`src/rtl/mem_wb_stage.sv`:
```
// MEM stage with data-cache req/ack handshake and MEM/WB pipeline register.
// Optional stall counter port enabled by defining MEM_STALL_COUNTER_EN.
module mem_wb_stage #(
  parameter int STALL_CNT_WIDTH = 32,
  parameter bit WORD_ALIGN      = 1'b1
) (
  input  logic        clock,
  input  logic        reset,
  input  logic [31:0] mem_instruction,
  input  logic        mem_writeRegEnable,
  input  logic [4:0]  mem_writeRegAddr,
  input  logic        mem_mem2Reg,
  input  logic [31:0] mem_aluOutput,
  input  logic        mem_writeMemoryEnable,
  input  logic [31:0] mem_registerRtOrZero,
  output logic        dcReq,
  output logic        dcWe,
  output logic [31:0] dcAddr,
  output logic [31:0] dcWdata,
  input  logic [31:0] dcRdata,
  input  logic        dcAck,
  output logic        cache_stall,
  output logic [31:0] wb_instruction,
  output logic        wb_writeRegEnable,
  output logic [4:0]  wb_writeRegAddr,
  output logic [31:0] wb_writeData
`ifdef MEM_STALL_COUNTER_EN
  ,
  output logic [STALL_CNT_WIDTH-1:0] stallCycles
`endif
);

  typedef enum logic {
    S_IDLE,
    S_WAIT
  } state_t;

  if (STALL_CNT_WIDTH < 1) begin : g_bad_width
    $error("STALL_CNT_WIDTH must be at least 1");
  end

  state_t      state;
  state_t      state_n;
  logic        done;
  logic [31:0] loadData;
  logic        access;
  logic        start;
  logic        fin;
  logic [31:0] addr_n;

  assign access      = mem_mem2Reg | mem_writeMemoryEnable;
  assign cache_stall = access & ~done;
  assign addr_n      = WORD_ALIGN ? {mem_aluOutput[31:2], 2'b00}
                                  : mem_aluOutput;

  always_ff @(posedge clock or posedge reset) begin
    if (reset) state <= S_IDLE;
    else       state <= state_n;
  end

  always_comb begin
    state_n = state;
    start   = 1'b0;
    fin     = 1'b0;
    unique case (1'b1)
      (state == S_IDLE): begin
        if (access && !done) begin
          start   = 1'b1;
          state_n = S_WAIT;
        end
      end
      (state == S_WAIT): begin
        if (dcAck) begin
          fin     = 1'b1;
          state_n = S_IDLE;
        end
      end
      default: state_n = S_IDLE;
    endcase
  end

  always_ff @(posedge clock or posedge reset) begin
    if (reset) begin
      dcReq    <= 1'b0;
      dcWe     <= 1'b0;
      dcAddr   <= '0;
      dcWdata  <= '0;
      done     <= 1'b0;
      loadData <= '0;
    end else begin
      if (start) begin
        dcReq   <= 1'b1;
        dcWe    <= mem_writeMemoryEnable;
        dcAddr  <= addr_n;
        dcWdata <= mem_registerRtOrZero;
      end
      // done lives only until the instruction leaves MEM
      if (!cache_stall) done <= 1'b0;
      if (fin) begin
        dcReq <= 1'b0;
        done  <= 1'b1;
        if (mem_mem2Reg) loadData <= dcRdata;
      end
    end
  end

  always_ff @(posedge clock or posedge reset) begin
    if (reset) begin
      wb_instruction    <= '0;
      wb_writeRegEnable <= 1'b0;
      wb_writeRegAddr   <= '0;
      wb_writeData      <= '0;
    end else if (cache_stall) begin
      wb_instruction    <= '0;
      wb_writeRegEnable <= 1'b0;
      wb_writeRegAddr   <= '0;
      wb_writeData      <= '0;
    end else begin
      wb_instruction    <= mem_instruction;
      wb_writeRegEnable <= mem_writeRegEnable;
      wb_writeRegAddr   <= mem_writeRegAddr;
      wb_writeData      <= mem_mem2Reg ? loadData : mem_aluOutput;
    end
  end

`ifdef MEM_STALL_COUNTER_EN
  always_ff @(posedge clock or posedge reset) begin
    if (reset) stallCycles <= '0;
    else if (cache_stall && (stallCycles != '1))
      stallCycles <= stallCycles + STALL_CNT_WIDTH'(1);
  end
`endif

endmodule

```
`config.mk`:
```
export PLATFORM = asap7
export DESIGN_NAME = mem_wb_stage
export DESIGN_NICKNAME = d
export VERILOG_FILES = /design/src/rtl/mem_wb_stage.sv
export SDC_FILE = /design/constraint.sdc
export NUM_CORES = 1
export LEC_CHECK = 0
export ABC_AREA = 1
export ABC_CLOCK_PERIOD_IN_PS = 449
export BUFFER_PORTS_ARGS = -buffer_cell BUFx2_ASAP7_75t_R
export CAP_MARGIN = 5
export CORE_ASPECT_RATIO = 1.1
export CORE_UTILIZATION = 38
export CORNER = BC
export CTS_BUF_LIST = BUFx4_ASAP7_75t_R BUFx8_ASAP7_75t_R
export CTS_CLUSTER_DIAMETER = 25
export DETAILED_ROUTE_END_ITERATION = 10
export GPL_TIMING_DRIVEN = 0
export SKIP_CTS_REPAIR_TIMING = 1
export SYNTH_ARGS = -nofsm -noshare
export SYNTH_HDL_FRONTEND = slang
export SYNTH_SLANG_ARGS = --single-unit
export TNS_END_PERCENT = 1
```
`constraint.sdc`:
```
# times in ps, capacitances in fF
create_clock -name clock -period 449 [get_ports clock]
set_clock_uncertainty 20 [all_clocks]
set_input_delay 89.8 -clock clock [delete_from_list [all_inputs] [get_ports clock]]
set_output_delay 89.8 -clock clock [all_outputs]
set_load 0.5 [all_outputs]
```
==> results.md, run 1 <==
* Max Cap Viol at 0
* FF-to-FF setup slack at 262 ps
* RD Place Congestion at 0.548
* Synth cell types at 21
* Switching share of power at 38.4%
* Most common cell after layout, fill and taps aside: BUFx2
* Final Util at 50.4%
* M4 wire length at 229 um
* Global route overflow at 0
* Mapped Cells at 817
* PortBufs at 272
* DP HPWL at 2080 um
* Setup violators final at 0
* Global-route wire length before repair at 4080 um
* H-tree depth at 4
* Element type at the critical path start: flop
* Die Ht at 20.5 um
* Place WS at 190 ps
* TritonCTS clock tree: built
* Area contributors post-synth: DFFASRHQNx1 54%, OAI21x1 16%, INVx1 8.6%
* Fillers at 1720
* Dpl cell area at 150 sq um
* Pwr per Cell Area at 14800 nW/um^2
* TritonRoute pass-1 iters at 4
* Largest net degree at the start of global routing at 57
* Total wire length at 2600 um
* Status: complete, no violations
* Post-synth top area cell: DFFASRHQNx1
* Synth Register Bits at 168
* Critical path data required time at 339 ps
* Hold WS at 14.6 ps
* Via count at 8060
* Initial core utilization at 38.5%
* Clk buf depth at 2
* Core area at 307 sq um
* Crit-path slowest cell: DFFASRHQNx1
* Worst-Margin Slew at 109 ps
* VDD IR max at 3160 uV
* RSZ-0062 raised after global routing: no
* Root Driver: BUFx4
* Post-route cell area at 155 sq um
* HP Class: input port to flop
* Combinational share of power at 43.8%
* Area share of the largest cell type after synthesis at 53.9%
* Max Clock Freq at 3860 MHz
* Yosys warns at 1
* Final nets at 1418
* Largest delay share family, worst path: flip-flops
* Vias per cell at 5.64
* Critical-path maximum fanout at 2
* Die area at 386 sq um
* Mapped Area at 118 sq um
* Final Worst Setup Slack at 190 ps
* # diodes at 0
* Crit-path cells: INVx1 -> AOI21x1 -> BUFx2
* Tmin final at 259 ps
* Post-route DRC at 0
* CP peak stage delay at 46 ps
* Number of global-route vias before repair at 7799
* Total CTS buffers at 17
* Arrival time worst endpoint at 149 ps
* Post-route antenna net violation count at 0
* Total track usage at 8.50%
* Die X at 18.8 um
* Most frequent cells in the layout: 301 x BUFx2, 231 x INVx1, 168 x DFFASRHQNx1, 168 x TIEHIx1, 160 x OAI21x1
* First DRT Iteration DRCs at 118
* Clock sink count at 168
* Slew margin rel. at 65.8%
* Sw power at 879 uW
* Skew-Pair Late Insertion Delay at 61 ps
* M2 WL at 984 um
* Sequential fraction of the synthesis area at 53.9%
* Endpoints failing hold at 0
* CP Capture Type: primary output
* Mean post-synth cell area at 0.145 sq um
* Clock network power share at 18.5%
* Area grow syn2layout at 31.2%
* DR WL M3 at 1210 um
* Site Rows at 68
* Max Slew Vio Count at 0
* Power Internal at 1410 uW
* Clk slew on worst S/H paths at 16 ps
* Share of cells above drive strength 1 at 31.1%
* Fin crit share at 57.7%
* Leakage at 0.0662 uW
* Worst path bufs/invs at 2
* Type of the worst setup path: flop to primary output
* Wire per inst at 1.82 um
* Seq pwr share at 37.7%
* IO Pins at 276
power groups by stage:
stage / registers [uW] / logic [uW] / clock network (uW)
2_1_floorplan: 875 / 734 / 0
4_1_cts: 865 / 1020 / 431
3_5_place_dp: 878 / 1020 / 0
6_report: 863 / 1000 / 423
5_1_grt: 872 / 1070 / 447
3_3_place_gp: 884 / 1010 / 0
through the flow:
| step | TNS (ps) | total power (uW) | std cells |
|---|---|---|---|
| detailed placement | 0 | 1900 | 1396 |
| finish | 0 | 2290 | 1428 |
| CTS | 0 | 2320 | 1428 |
| global route | 0 | 2390 | 1428 |
| floorplan | 0 | 1610 | 985 |
| global placement | -12188 | 1890 | 1393 |
final timing paths:
path | start | to | cells past startpoint
worst max-delay path | done | cache_stall | 3
worst min-delay path | dcAck | state | 2
worst max register to register | state | loadData[11] | 6
worst min register to register | dcReq | dcReq | 1
max in group asynchronous | reset | dcWdata[15] | 4
min in group asynchronous | reset | wb_instruction[21] | 2
Yosys cell counts, drive strengths merged:
library cell and instances:
NOR2 63, AOI21 2, TIEHI 1, NAND3 32, AO21 32, INV 234
BUF 51, NAND2 33, DFFASRHQN 168, OAI21 160, AND2 40, TIELO 1
sequential cells by signal, indices dropped and copies added (netlist names):
signal	flops
dcWdata	32
loadData	32
wb_instruction	32
wb_writeData	32
dcAddr	30
wb_writeRegAddr	5
dcReq	1
dcWe	1
done	1
state	1
wb_writeRegEnable	1
layer usage:
layer  track usage, %  part of all wire, %  vias up
M3               16.4                   47      449
M5               3.64                  6.8        0
M2               18.5                   38     4301
M1                  -                    -     3155
M4               3.40                  8.8      155
M7                  0                    0        -
M6                  0                    0        0
cells by family after synthesis:
family                 Yosys count  share of synthesized area, %
DFF                            168                          53.9
buffers and inverters          285                          13.2
other                            2                        0.0740
and+or+nand+nor                168                          14.5
AOI/OAI and AO/OA              194                          18.4
final cells by class:
type	count	area [sq um]	area share, %
tap	136	3.97	2.56
inverter	234	10.3	6.66
clock inverter	13	1.55	0.997
tie	170	7.44	4.80
multi-input combinational	362	38.8	25.0
buffer	51	5.34	3.44
timing repair buffer	275	20.8	13.4
sequential	168	63.7	41.1
clock buffer	19	3.18	2.05
Power figures use the tool's default switching activity.
==> inputs of run 2 (changes only) <==
ABC_CLOCK_PERIOD_IN_PS = 260   (was 449)
clock period = 260 ps   (was 449 ps; I/O delays follow)
==> results.md, run 2 (same netlist as run 1, synthesis figures left out) <==
* Most common cell after layout, fill and taps aside: BUFx2
* HP Class: input port to flop
* IO Pins at 276 (unchanged)
* Crit-path slowest cell: DFFASRHQNx1
* Clk slew on worst S/H paths at 16 ps (about the same)
* Core area at 307 sq um (unchanged)
* Critical-path maximum fanout at 2 (unchanged)
* Clk buf depth at 2 (unchanged)
* Total track usage at 8.48% (-0.025 points)
* Arrival time worst endpoint at 149 ps (about the same)
* Seq pwr share at 36.7% (-1.0 points)
* Post-route DRC at 0 (unchanged)
* Max Slew Vio Count at 0 (unchanged)
* Number of global-route vias before repair at 7792 (-0.090%)
* CP Capture Type: primary output
* DP HPWL at 2050 um (-1.5%)
* Crit-path cells: INVx1 -> AOI21x1 -> BUFx2
* Fin crit share at 85.1%
* Leakage at 0.0779 uW (+18%)
* Die Ht at 20.5 um (unchanged)
* Tmin final at 221 ps
* Share of cells above drive strength 1 at 43.1% (+12 points)
* Fillers at 1762 (+2.4%)
* Initial core utilization at 38.5% (unchanged)
* Area grow syn2layout at 47.9%
* Site Rows at 68 (unchanged)
* Critical path data required time at 188 ps (-151 ps)
* Total CTS buffers at 17 (unchanged)
* H-tree depth at 4 (unchanged)
* RSZ-0062 raised after global routing: no
* Root Driver: BUFx4
* Skew-Pair Late Insertion Delay at 60 ps (about the same)
* Global route overflow at 0 (unchanged)
* Clock network power share at 18.2% (-0.3 points)
* TritonCTS clock tree: built
* Type of the worst setup path: flop to primary output
* Sw power at 1550 uW (+76%)
* Clock sink count at 168 (unchanged)
* Vias per cell at 5.42 (-3.9%)
* Final Util at 56.9% (+6.4 points)
* First DRT Iteration DRCs at 175 (+48%)
* Largest delay share family, worst path: flip-flops
* Slew margin rel. at 60.4% (-5.5 points)
* Die X at 18.8 um (unchanged)
* Switching share of power at 38.1% (-0.28 points)
* Global-route wire length before repair at 4060 um (-0.59%)
* Via count at 9217 (+14%)
* Total wire length at 2790 um (+7.0%)
* Setup violators final at 0 (unchanged)
* VDD IR max at 5080 uV (+61%)
* Largest net degree at the start of global routing at 70 (+23%)
* CP peak stage delay at 46 ps (about the same)
* Max Clock Freq at 4520 MHz
* Status: complete, no violations
* Combinational share of power at 45.1% (+1.3 points)
* RD Place Congestion at 0.548 (-0.11%)
* TritonRoute pass-1 iters at 3 (-1)
* Power Internal at 2520 uW (+78%)
* Worst path bufs/invs at 2 (unchanged)
* Die area at 386 sq um (unchanged)
* Final Power at 4060 uW (+77%)
* Max Cap Viol at 0 (unchanged)
* Endpoints failing hold at 0 (unchanged)
* Post-route antenna net violation count at 0 (unchanged)
* Most frequent cells in the layout: 575 x BUFx2, 231 x INVx1, 168 x DFFASRHQNx1, 168 x TIEHIx1, 160 x OAI21x1
* # diodes at 0 (unchanged)
* Final nets at 1691 (+19%)
* Worst-Margin Slew at 127 ps (+17.5 ps)
* Wire per inst at 1.64 um (-10%)
* Pwr per Cell Area at 23200 nW/um^2 (+57%)
* Element type at the critical path start: flop
* PortBufs at 272 (unchanged)
-- run 2: cell types whose count changed in the layout (fill, tap and decap cells not counted), sizes merged --
| cell | previous run | this run |
|---|---|---|
| INV | 245 | 244 |
| BUF | 345 | 618 |
-- run 2: per-stage QoR --
| step | area, sq um | setup slack [ps] | hold slack (ps) | TNS (ps) | std cells |
|---|---|---|---|---|---|
| 2_1_floorplan | 126 | 34.9 | 18.3 | 0 | 985 |
| 3_3_place_gp | 149 | -45.1 | 19.7 | -4828 | 1393 |
| 3_5_place_dp | 150 | 44.7 | 19.6 | 0 | 1395 |
| 4_1_cts | 155 | 35.8 | -24.4 | 0 | 1426 |
| 5_1_grt | 175 | 29.9 | 1.03 | 0 | 1700 |
| 6_report | 175 | 38.7 | 4.54 | 0 | 1700 |
-- run 2: power groups by stage --
stage	clock network, uW	logic (uW)	registers, uW
2_1_floorplan	0	1270	1510
3_3_place_gp	0	1740	1520
3_5_place_dp	0	1750	1510
4_1_cts	755	1760	1490
5_1_grt	783	1940	1510
6_report	741	1830	1490
-- run 2: area by class of cell --
type	instances	area [sq um]	area share (%)
timing repair buffer	548	40.4	23.1
multi-input combinational	362	38.8	22.2
tie	170	7.44	4.25
sequential	168	63.7	36.4
clock inverter	12	1.53	0.876
tap	136	3.97	2.27
buffer	51	5.34	3.05
inverter	234	10.3	5.91
clock buffer	19	3.25	1.86
-- run 2: final timing paths --
path	from	end	slack, ps	cells after the start
min in group asynchronous	reset	loadData[3]	6	4
setup / recovery	done	cache_stall	39	3
setup reg to reg	done	dcAddr[7]	69	5
hold / removal	mem_mem2Reg	wb_writeData[1]	5	5
hold reg to reg	dcReq	dcReq	21	1
max in group asynchronous	reset	dcWdata[14]	80	6
-- run 2: worst min-delay path, delay by kind of cell --
kind | cells | cell delay (ps)
AOI/OAI and AO/OA | 1 | 9
buffers and inverters | 3 | 26
and+or+nand+nor | 1 | 9
-- run 2: metal layers --
layer	up-vias	wire length [um]	track usage [%]	share of wire, %
M1	3700	-	-	-
M2	4878	1040	18.5	37
M3	485	1360	16.0	49
M4	154	250	3.82	9.0
M5	0	133	3.53	4.8
M6	0	0	0	0
M7	-	0	0	0
==> inputs of run 3 (changes only) <==
CELL_PAD_IN_SITES_DETAIL_PLACEMENT = 1   (was default)
CELL_PAD_IN_SITES_GLOBAL_PLACEMENT = 1   (was default)
PLACE_DENSITY_LB_ADDON = 0.1   (was default)
==> results.md, run 3 (same netlist as run 1, synthesis figures left out) <==
* Tmin final at 223 ps (+1.24 ps)
* Via count at 9586 (+4.0%)
* Element type at the critical path start: flop
* CP Capture Type: primary output
* Critical path data required time at 188 ps (about the same)
* TritonCTS clock tree: built
* PortBufs at 272 (unchanged)
* Total wire length at 3150 um (+13%)
* Post-route DRC at 0 (unchanged)
* Crit-path slowest cell: DFFASRHQNx1
* RD Place Congestion at 0.546 (-0.26%)
* Type of the worst setup path: flop to primary output
* Final Power at 4100 uW (+0.88%)
* Area grow syn2layout at 48.0%
* Clk buf depth at 2 (unchanged)
* First DRT Iteration DRCs at 189 (+8.0%)
* Total CTS buffers at 17 (unchanged)
* Root Driver: BUFx4
* Multi-input logic area at 38.8 sq um (unchanged)
* Sw power at 1570 uW (+1.5%)
* Crit-path cells: INVx1 -> AOI21x1 -> BUFx2
* TritonRoute pass-1 iters at 3 (unchanged)
* Final nets at 1695 (+0.24%)
* Skew-Pair Late Insertion Delay at 60 ps (about the same)
* Fillers at 2420 (+37%)
* Clock network power share at 18.4% (+0.2 points)
* Status: complete, no violations
* Vias per cell at 5.62 (+3.7%)
* Die X at 18.8 um (unchanged)
* Switching share of power at 38.3% (+0.22 points)
* DP HPWL at 2150 um (+5.2%)
* Slew margin rel. at 55.6% (-4.7 points)
* Combinational share of power at 45.1% (about the same)
* Total track usage at 8.84% (+0.37 points)
* Seq pwr share at 36.5% (-0.2 points)
* Die area at 386 sq um (unchanged)
* Endpoints failing hold at 0 (unchanged)
* Most common cell after layout, fill and taps aside: BUFx2
* Global route overflow at 0 (unchanged)
* VDD IR max at 5310 uV (+4.4%)
* Core area at 307 sq um (unchanged)
* Number of global-route vias before repair at 8140 (+4.5%)
* Die Ht at 20.5 um (unchanged)
* Fin crit share at 85.6% (+0.48 points)
* Max Clock Freq at 4490 MHz (-0.56%)
* Clock sink count at 168 (unchanged)
* Share of cells above drive strength 1 at 43.3% (+0.18 points)
* Site Rows at 68 (unchanged)
* Leakage at 0.0782 uW (+0.42%)
* IO Pins at 276 (unchanged)
* Register area at 63.7 sq um (unchanged)
* Largest net degree at the start of global routing at 75 (+7.1%)
* Initial core utilization at 38.5% (unchanged)
* Clk slew on worst S/H paths at 16 ps (about the same)
* # diodes at 0 (unchanged)
* Max Cap Viol at 0 (unchanged)
* Global-route wire length before repair at 4230 um (+4.2%)
* Most frequent cells in the layout: 579 x BUFx2, 231 x INVx1, 168 x DFFASRHQNx1, 168 x TIEHIx1, 160 x OAI21x1
* RSZ-0062 raised after global routing: no
* Arrival time worst endpoint at 151 ps (about the same)
* Pwr per Cell Area at 23400 nW/um^2 (+0.77%)
* HP Class: input port to flop
* Post-route antenna net violation count at 0 (unchanged)
* Power Internal at 2530 uW (+0.51%)
* H-tree depth at 4 (unchanged)
* Max Slew Vio Count at 0 (unchanged)
* Post-route cell area at 175 sq um (+0.11%)
* Setup violators final at 0 (unchanged)
* Worst-Margin Slew at 142 ps (+15.2 ps)
* Dpl cell area at 150 sq um (unchanged)
* CP peak stage delay at 47 ps (about the same)
* Critical-path maximum fanout at 2 (unchanged)
* Wire per inst at 1.85 um (+13%)
-- run 3: cell count changes in the layout (fill, tap and decap cells not counted), sizes merged --
cell | previous run | this run
CKINVDC | 2 | 1
INV | 244 | 245
BUF | 618 | 623
-- run 3: per-layer routing --
layer	share of wire [%]	routed length [um]	track usage, %	vias up
M5	5.3	166	4.37	0
M7	0	0	0	-
M1	-	-	-	3709
M3	52	1630	17.7	524
M2	36	1150	18.7	5188
M4	6.7	210	2.83	165
M6	0	0	0	0
-- run 3: final timing paths --
| kind | to | startpoint | slack [ps] | depth (start not counted) |
|---|---|---|---|---|
| max | cache_stall | done | 37 | 3 |
| min | wb_instruction[20] | mem_instruction[20] | 5 | 4 |
| max reg2reg | wb_writeData[1] | done | 63 | 6 |
| min reg2reg | dcReq | dcReq | 21 | 1 |
| max in group asynchronous | loadData[15] | reset | 125 | 5 |
| min in group asynchronous | wb_instruction[30] | reset | 6 | 4 |
-- run 3: critical path: cells and delay by family (launching register included) --
family | cells | cell delay (ps)
DFF | 1 | 47
AOI/OAI and AO/OA | 1 | 16
buffers and inverters | 2 | 28
-- run 3: final cells by class --
cell class | count | share of cell area (%)
tap | 136 | 2.27
clock buffer | 20 | 1.92
sequential | 168 | 36.4
tie | 170 | 4.25
inverter | 234 | 5.91
timing repair buffer | 552 | 23.3
clock inverter | 12 | 0.758
buffer | 51 | 3.05
multi-input combinational | 362 | 22.2
-- run 3: power groups by stage --
| stage | clock [uW] | sequential (uW) | combinational (uW) |
|---|---|---|---|
| 2_1_floorplan | 0 | 1510 | 1270 |
| 3_3_place_gp | 0 | 1520 | 1740 |
| 3_5_place_dp | 0 | 1520 | 1760 |
| 4_1_cts | 766 | 1500 | 1760 |
| 5_1_grt | 793 | 1510 | 1950 |
| 6_report | 754 | 1490 | 1850 |
-- run 3: per-stage QoR --
stage | setup slack, ps | util (%) | hold slack [ps] | setup TNS [ps] | cells
after floorplan | 34.9 | - | 18.3 | 0 | 985
after global placement | -33.1 | 48.6 | 20.0 | -4240 | 1393
after detailed placement | 46.5 | 48.8 | 19.8 | 0 | 1395
after CTS | 33.7 | 50.3 | -25.6 | 0 | 1427
after global routing | 28.0 | 56.9 | 0.307 | 0 | 1705
final | 37.4 | 56.9 | 5.47 | 0 | 1705
